===== src/rtl/c6288_multiplier.sv =====
// Registered 16x16 unsigned array multiplier with the ISCAS-85 c6288 port set.
// Half/full-adder ripple rows reduce the partial products; prod_q holds P.
module c6288_multiplier (
  input  logic clk,
  input  logic rst,
  input  logic N1,
  input  logic N18,
  input  logic N35,
  input  logic N52,
  input  logic N69,
  input  logic N86,
  input  logic N103,
  input  logic N120,
  input  logic N137,
  input  logic N154,
  input  logic N171,
  input  logic N188,
  input  logic N205,
  input  logic N222,
  input  logic N239,
  input  logic N256,
  input  logic N273,
  input  logic N290,
  input  logic N307,
  input  logic N324,
  input  logic N341,
  input  logic N358,
  input  logic N375,
  input  logic N392,
  input  logic N409,
  input  logic N426,
  input  logic N443,
  input  logic N460,
  input  logic N477,
  input  logic N494,
  input  logic N511,
  input  logic N528,
  output logic N545,
  output logic N1581,
  output logic N1901,
  output logic N2223,
  output logic N2548,
  output logic N2877,
  output logic N3211,
  output logic N3552,
  output logic N3895,
  output logic N4241,
  output logic N4591,
  output logic N4946,
  output logic N5308,
  output logic N5672,
  output logic N5971,
  output logic N6123,
  output logic N6150,
  output logic N6160,
  output logic N6170,
  output logic N6180,
  output logic N6190,
  output logic N6200,
  output logic N6210,
  output logic N6220,
  output logic N6230,
  output logic N6240,
  output logic N6250,
  output logic N6260,
  output logic N6270,
  output logic N6280,
  output logic N6287,
  output logic N6288
);

  logic [15:0] a;
  logic [15:0] b;
  logic [15:0] pp [0:15];
  logic [15:0] rs [0:15];
  logic [15:0] rc [1:15];
  logic [31:0] prod_d;
  logic [31:0] prod_q;

  assign a = {N256, N239, N222, N205, N188, N171, N154, N137,
              N120, N103, N86,  N69,  N52,  N35,  N18,  N1};
  assign b = {N528, N511, N494, N477, N460, N443, N426, N409,
              N392, N375, N358, N341, N324, N307, N290, N273};

  for (genvar i = 0; i < 16; i++) begin : g_pp
    assign pp[i] = a & {16{b[i]}};
  end

  assign rs[0] = pp[0];

  // Row i adds pp[i] to the previous row sum shifted right by one, with the
  // previous row's carry-out entering as the new MSB.
  for (genvar i = 1; i < 16; i++) begin : g_row
    logic [15:0] acc;
    if (i == 1) begin : g_first
      assign acc = {1'b0, rs[0][15:1]};
    end else begin : g_next
      assign acc = {rc[i-1][15], rs[i-1][15:1]};
    end

    for (genvar j = 0; j < 16; j++) begin : g_cell
      if (j == 0) begin : g_ha
        assign rs[i][j] = pp[i][j] ^ acc[j];
        assign rc[i][j] = pp[i][j] & acc[j];
      end else begin : g_fa
        logic hs;
        assign hs       = pp[i][j] ^ acc[j];
        assign rs[i][j] = hs ^ rc[i][j-1];
        assign rc[i][j] = (pp[i][j] & acc[j]) | (hs & rc[i][j-1]);
      end
    end
  end

  always_comb begin
    prod_d = '0;
    for (int unsigned k = 0; k < 16; k++) begin
      prod_d[k] = rs[k][0];
    end
    prod_d[31:16] = {rc[15][15], rs[15][15:1]};
  end

  always_ff @(posedge clk or posedge rst) begin
    if (rst) begin
      prod_q <= '0;
    end else begin
      prod_q <= prod_d;
    end
  end

  assign N545  = prod_q[0];
  assign N1581 = prod_q[1];
  assign N1901 = prod_q[2];
  assign N2223 = prod_q[3];
  assign N2548 = prod_q[4];
  assign N2877 = prod_q[5];
  assign N3211 = prod_q[6];
  assign N3552 = prod_q[7];
  assign N3895 = prod_q[8];
  assign N4241 = prod_q[9];
  assign N4591 = prod_q[10];
  assign N4946 = prod_q[11];
  assign N5308 = prod_q[12];
  assign N5672 = prod_q[13];
  assign N5971 = prod_q[14];
  assign N6123 = prod_q[15];
  assign N6150 = prod_q[16];
  assign N6160 = prod_q[17];
  assign N6170 = prod_q[18];
  assign N6180 = prod_q[19];
  assign N6190 = prod_q[20];
  assign N6200 = prod_q[21];
  assign N6210 = prod_q[22];
  assign N6220 = prod_q[23];
  assign N6230 = prod_q[24];
  assign N6240 = prod_q[25];
  assign N6250 = prod_q[26];
  assign N6260 = prod_q[27];
  assign N6270 = prod_q[28];
  assign N6280 = prod_q[29];
  assign N6287 = prod_q[30];
  assign N6288 = prod_q[31];

endmodule


===== config.mk =====
export PLATFORM = asap7
export DESIGN_NAME = c6288_multiplier
export DESIGN_NICKNAME = d
export VERILOG_FILES = /design/src/rtl/c6288_multiplier.sv
export SDC_FILE = /design/constraint.sdc
export NUM_CORES = 1
export LEC_CHECK = 0
export BUFFER_PORTS_ARGS = -buffer_cell BUFx2_ASAP7_75t_R
export CORE_MARGIN = 1
export CORE_UTILIZATION = 50
export CORNER = TC
export CTS_CLUSTER_SIZE = 8
export DETAILED_ROUTE_END_ITERATION = 6
export PLACE_DENSITY_LB_ADDON = 0.3
export SETUP_SLACK_MARGIN = 30.0
export SLEW_MARGIN = 5
export SYNTH_ARGS = -nofsm -noshare
export SYNTH_HDL_FRONTEND = slang
export SYNTH_SLANG_ARGS = --single-unit

===== constraint.sdc =====
# times in ps, capacitances in fF
create_clock -name clk -period 2570 [get_ports clk]
set_clock_uncertainty 10 [all_clocks]
set_input_delay 257 -clock clk [delete_from_list [all_inputs] [get_ports clk]]
set_output_delay 257 -clock clk [all_outputs]
set_load 2 [all_outputs]

==> results of run 1 <==
## stage by stage
| stage | setup slack (ps) | util (%) | hold WS, ps | area, sq um |
|---|---|---|---|---|
| after floorplan | 189 | - | 253 | 110 |
| after global placement | 110 | 53.8 | 275 | 115 |
| after detailed placement | 77.2 | 53.8 | 275 | 115 |
| after CTS | 138 | 54.2 | 207 | 116 |
| after global routing | 9.23 | 54.3 | 206 | 116 |
| final | 163 | 54.3 | 210 | 116 |
## worst max-delay path, delay by kind of cell
family / cells / cell delay [ps]
AND/OR/NAND/NOR: 2 / 41
buffers and inverters: 44 / 811
adder cells (fa/ha/maj): 43 / 1320
## logic make-up after synthesis
group,synth area share [%]
buffers and inverters,22.1
and+or+nand+nor,22.0
adders and majority gates,41.8
DFF,11.1
AOI/OAI and AO/OA,2.16
xor gates and xnor gates,0.764
other,0.0402
## area by class of cell
type / count / area (sq um) / share of cell area (%)
tap: 108 / 3.15 / 2.71
inverter: 480 / 21.0 / 18.1
sequential: 32 / 12.1 / 10.4
tie: 32 / 1.40 / 1.20
timing repair buffer: 68 / 5.06 / 4.35
clock buffer: 6 / 0.714 / 0.614
clock inverter: 2 / 0.160 / 0.138
multi-input combinational: 522 / 72.7 / 62.5
## cells in the final DEF, fill, tap and decap left out, drive strengths merged
cell type / n
OAI21: 2
AO22: 1
AO32: 1
AND2: 238
XNOR2: 5
AND3: 18
DFFASRHQN: 32
AOI21: 13
INV: 482
TIEHI: 32
OR3: 1
AO21: 1
OA211: 1
NAND2: 4
MAJ: 1
BUF: 74
FA: 222
NOR2: 13
AO221: 1
## final timing paths
check,from,end,depth (start not counted),slack (ps)
setup / recovery,N273,prod_q[30],89,163
hold / removal,N1,prod_q[0],2,210
max in group asynchronous,rst,prod_q[1],3,2298
min in group asynchronous,rst,prod_q[27],3,221
## timing repair
item	4_1_cts	5_1_grt
setup endpoints to repair	0	1
setup buffers	0	0
gates resized for setup	0	4
## routing by layer
layer  part of all wire (%)  global-route usage [%]
M7                        0                       0
M6                        0                       0
M5                      2.3                    1.28
M4                      6.0                    1.56
M3                       56                    15.7
M2                       35                    15.0
==> metrics, run 1 <==
largest cells by area after synthesis=FAx1 42%, INVx1 19%, AND2x2 19%, DFFASRHQNx1 11%, BUFx2 2.3%; GRT overflow=0; Reg with most FFs=prod_q; clock buffer depth=2; via count=around 6.4k; global-route wire length before repair=~2800 um; Starting Density=about half; number of max-cap violations=0; startpoint class of the critical path=input port; Reg clk slew, reported paths=between 20 and 25 ps; hpwl dp=approximately 1400 um; post-route ant nets=0; row count=54; Final nets=1,397; Syn-to-layout area delta=6.84%; M2 Routed Length=between 400 and 500 um; Synth top area share=approximately two fifths; Crit Path Category=in2reg; CTS tree=done; TritonCTS buffer count=5; Max Freq=approximately 420 MHz; largest stage delay on the critical path=~56 ps; final setup fails=0; max reg flops=32; Seq cells post-synth=32; Placed Cells incl. Taps=approximately 1.2k; IO Count=between 60 and 70; wire length per cell=around 1.1 um; Die H=~17 um; fill cell count=around 1.3k; First DRT Iteration DRCs=roughly 210; Worst Max-Slew Pin Slew=107 ps; ant diodes=0; Hold-fix buffers, CTS=0; crit share post-route=93.7%; CTS HTree Levels=2; Distinct cells, synth=23; status=completed; drt drc=0; WP data required=around 2600 ps; post-synth design cell area=109 sq um; share of layout cells above drive strength 1=between 20% and 30%; Core Region=~210 sq um; dominant synthesized flop cell=DFFASRHQNx1; gr usage total=about 6.9%; slowest CP cell=FAx1; Avg Cell Area, Syn=0.101 sq um; final hold vios=0; most frequent cells after synthesis=479 x INVx1, 238 x AND2x2, 222 x FAx1; biggest regs=prod_q (32); Critical Path End Type=register; Via density=approximately 5.1; Seq/Total Area, Yosys=between 10% and 20%; area leader, netlist=FAx1; Worst slew margin=66.4%; CTS Root Cell=BUFx4; Buffers on Ports=65; DR WL M3=just under 800 um; cell with the most instances after synthesis=INVx1; total wire length=about 1400 um; cell count after synthesis=approximately 1.1k; Yosys warning count=1; total iterations of the first detailed-routing run=4; Die Area=approximately 280 sq um; M4 Routed Length=84 um; fin cells=between 1k and 1.5k; pin count of the biggest net entering global routing=33; setup TNS=0 ps; GPL Wtd Cong=0.538; fin crit period=2407 ps; fraction of registers with async set/reset=between 90% and 100%; worst hold path type=in2reg; CP arrival=2436 ps; CTS sink cnt=32; Die W=16.8 um; Slew Viols, Final=0; RSZ-0062 raised after global routing=yes; vias in the first global route=between 7k and 8k; crit path max fanout=2
Power of run 1 is left out: the tool's default activity adds up to more than one toggle a clock period on the data nets, which glitch-free logic cannot reach.
==> run 2: changes to the inputs <==
--- a/config.mk
+++ b/config.mk
@@ -7,7 +7,7 @@
 export LEC_CHECK = 0
 export BUFFER_PORTS_ARGS = -buffer_cell BUFx2_ASAP7_75t_R
 export CORE_MARGIN = 1
-export CORE_UTILIZATION = 50
+export CORE_UTILIZATION = 47
 export CORNER = TC
 export CTS_CLUSTER_SIZE = 8
 export DETAILED_ROUTE_END_ITERATION = 6
==> metrics, run 2 (synthesis gave the netlist of run 1 again) <==
worst hold start=N1; vias in the first global route=~6.8k; clock buffer depth=2; most common cell after layout, fill and taps aside=INVx1; design area=117 sq um; setup TNS=0 ps; fin crit period=2390 ps; Max Freq=between 400 and 500 MHz; wire length per cell=about 1.1 um; TritonCTS buffer count=5; ant diodes=0; WHS Endpoint=prod_q[0]; Core Region=roughly 230 sq um; Die H=17.2 um; WP data required=2599 ps; Worst Max-Slew Pin Slew=between 100 and 150 ps; crit share post-route=slightly above 90%; RSZ-0062 raised after global routing=yes; Die Area=around 300 sq um; largest stage delay on the critical path=around 56 ps; CTS sink cnt=32; GPL Wtd Cong=about 0.54; CP arrival=2419 ps; total wire length=1370 um; post-route ant nets=0; via count=6,327; max reg flops=32; CTS tree=done; final hold vios=0; drt drc=0; hpwl dp=between 1000 and 1500 um; fill cell count=about 1.4k; status=completed; hold depth=2; pin count of the biggest net entering global routing=33; crit path max fanout=2; Starting Density=between 40% and 50%; worst hold path type=in2reg; final setup fails=0; global-route wire length before repair=between 2000 and 3000 um; gr usage total=between 6 and 7%; commonest cells after routing, fill and taps aside=479 x INVx1, 238 x AND2x2, 222 x FAx1; Worst slew margin=about two thirds; startpoint class of the critical path=input port; number of max-cap violations=0; total iterations of the first detailed-routing run=4; CTS HTree Levels=2; Buffers on Ports=65; CTS Root Cell=BUFx4; Die W=17.2 um; Critical Path End Type=register; IO Count=66; slowest CP cell=FAx1; First DRT Iteration DRCs=around 230; biggest regs=prod_q (32); Slew Viols, Final=0; Syn-to-layout area delta=7.06%; Crit Path Category=in2reg; fin util=50.8%; Final nets=1,398; Via density=between 5 and 6; final worst slack=between 150 and 200 ps; GRT overflow=0; row count=between 50 and 60; Post-DP Area=about 120 sq um; Reg with most FFs=prod_q; share of layout cells above drive strength 1=28.2%; setup slack at placement=~85 ps; Reg clk slew, reported paths=24 ps; Hold-fix buffers, CTS=0
## run 2: critical path, delay by kind of cell
family | cells | cell delay [ps]
adder cells (fa/ha/maj) | 43 | 1311
buffers and inverters | 44 | 805
AND/OR/NAND/NOR | 2 | 39
## run 2: worst max-delay path by stage
stage,startpoint,end,slack [ps]
2_1_floorplan,N290,prod_q[30],189
4_1_cts,N290,prod_q[30],148
5_1_grt,N273,prod_q[30],8
3_5_place_dp,N290,prod_q[30],85
6_report,N273,prod_q[30],180
3_3_place_gp,N290,prod_q[30],108
## run 2: layout make-up
cell class / count / area, sq um / area share, %
clock buffer: 6 / 0.714 / 0.613
multi-input combinational: 522 / 72.7 / 62.4
inverter: 480 / 21.0 / 18.0
clock inverter: 2 / 0.160 / 0.138
timing repair buffer: 69 / 5.18 / 4.44
tie: 32 / 1.40 / 1.20
tap: 112 / 3.27 / 2.80
sequential: 32 / 12.1 / 10.4
## run 2: per-stage QoR
stage | std cells | hold slack, ps
final | 1255 | 208
after floorplan | 1106 | 253
after global routing | 1255 | 204
after detailed placement | 1246 | 273
after global placement | 1246 | 273
after CTS | 1254 | 205
## run 2: repair_timing
item / in CTS / in global routing
setup buffers: 0 / 1
endpoints found under the setup margin: 0 / 1
resized for setup: 0 / 5
## run 2: metal layers
| metal | vias up | GRT usage, % | wire length [um] |
|---|---|---|---|
| M4 | 30 | 1.59 | 79 |
| M7 | - | 0 | 0 |
| M1 | 2406 | - | - |
| M2 | 3732 | 14.0 | 495 |
| M3 | 159 | 14.3 | 767 |
| M5 | 0 | 1.19 | 29 |
| M6 | 0 | 0 | 0 |
Power of run 2 is left out for the same reason.
==> run 3: changes to the inputs <==
--- a/config.mk
+++ b/config.mk
@@ -6,8 +6,8 @@
 export NUM_CORES = 1
 export LEC_CHECK = 0
 export BUFFER_PORTS_ARGS = -buffer_cell BUFx2_ASAP7_75t_R
-export CORE_MARGIN = 1
-export CORE_UTILIZATION = 47
+export CORE_MARGIN = 1.5
+export CORE_UTILIZATION = 60
 export CORNER = TC
 export CTS_CLUSTER_SIZE = 8
 export DETAILED_ROUTE_END_ITERATION = 6
==> metrics, run 3 (synthesis gave the netlist of run 1 again) <==
crit path max fanout=6; final setup fails=0; Placed Cells incl. Taps=roughly 1.2k; post-route ant nets=0; Hold-fix buffers, CTS=0; ant diodes=0; Core Region=between 150 and 200 sq um; Critical Path End Type=register; CTS Root Cell=BUFx4; vias in the first global route=between 7k and 8k; Syn-to-layout area delta=7.50%; hold depth=2; Die W=16.5 um; drt drc=0; max reg flops=32; Via density=5.23; WHS Endpoint=prod_q[0]; Max Freq=416 MHz; Reg clk slew, reported paths=roughly 24 ps; crit share post-route=slightly above 90%; fin cells=about 1.2k; share of layout cells above drive strength 1=28.5%; commonest cells after routing, fill and taps aside=479 x INVx1, 237 x AND2x2, 222 x FAx1; fin crit period=~2400 ps; Slew Viols, Final=0; total wire length=1420 um; via count=6,523; WP data required=roughly 2600 ps; Buffers on Ports=65; pin count of the biggest net entering global routing=33; Starting Density=about three fifths; largest stage delay on the critical path=~52 ps; final hold vios=0; hpwl dp=approximately 1400 um; CTS sink cnt=32; total iterations of the first detailed-routing run=4; GPL Wtd Cong=0.569; biggest regs=prod_q (32); CTS HTree Levels=2; slowest CP cell=FAx1; number of max-cap violations=0; startpoint class of the critical path=input port; global-route wire length before repair=approximately 2700 um; GRT overflow=0; row count=49; gr usage total=7.26%; RSZ-0062 raised after global routing=yes; Die Area=roughly 270 sq um; IO Count=66; worst hold start=N273; setup TNS=0 ps; TritonCTS buffer count=5; Crit Path Category=in2reg; Worst slew margin=68.1%; wire length per cell=roughly 1.1 um; Die H=about 16 um; status=completed; most common cell after layout, fill and taps aside=INVx1; First DRT Iteration DRCs=between 200 and 250; Reg with most FFs=prod_q; CTS tree=done; Worst Max-Slew Pin Slew=102 ps; clock buffer depth=2; worst hold path type=in2reg; Final nets=1,404; CP arrival=roughly 2400 ps
-- run 3: cell types whose count changed in the layout (fill, tap and decap cells not counted) --
cell and change:
BUFx12f +1, BUFx6f +1, BUFx3 +5, INVx4 -1, AND2x4 +1, BUFx4 +1
BUFx2 -2, BUFx4f +1, AND2x2 -1
-- run 3: per-layer routing --
metal / GRT usage, % / vias up / part of all wire (%) / wire length, um
M3: 17.3 / 200 / 58 / 828
M4: 1.57 / 34 / 6.1 / 87
M5: 1.43 / 0 / 2.5 / 35
M2: 14.5 / 3871 / 33 / 471
M7: 0 / - / 0 / 0
M1: - / 2418 / - / -
M6: 0 / 0 / 0 / 0
-- run 3: worst max-delay path by stage --
| stage | startpoint | endpoint | cells past startpoint |
|---|---|---|---|
| 6_report | N273 | prod_q[30] | 89 |
| 5_1_grt | N273 | prod_q[30] | 89 |
| 4_1_cts | N273 | prod_q[30] | 89 |
| 3_5_place_dp | N273 | prod_q[30] | 89 |
| 3_3_place_gp | N273 | prod_q[30] | 88 |
| 2_1_floorplan | N290 | prod_q[30] | 87 |
-- run 3: layout make-up --
class	instances	area, sq um
Clock buffer	7	0.787
Clock inverter	1	0.0729
Fill cell	1012	60.9
Inverter	480	21.0
Multi-Input combinational cell	522	72.7
Sequential cell	32	12.1
Tap cell	98	2.86
Tie cell	32	1.40
Timing Repair Buffer	75	6.02
-- run 3: stage by stage --
step	utilization [%]	cell area (sq um)	setup slack [ps]	hold WS [ps]
6_report	65.8	117	168	205
5_1_grt	65.8	117	2.37	199
4_1_cts	65.1	116	116	205
3_5_place_dp	64.6	115	56.8	273
3_3_place_gp	64.6	115	95.4	273
2_1_floorplan	-	110	189	253
-- run 3: critical path, delay by kind of cell --
family	cells	cell delay (ps)
buffers and inverters	44	803
AND/OR/NAND/NOR	2	34
adder cells (fa/ha/maj)	43	1326
-- run 3: timing repair --
action,CTS,global route
gates resized for setup,0,15
setup endpoints to repair,0,3
setup buffers,0,7
Power of run 3 is left out for the same reason.
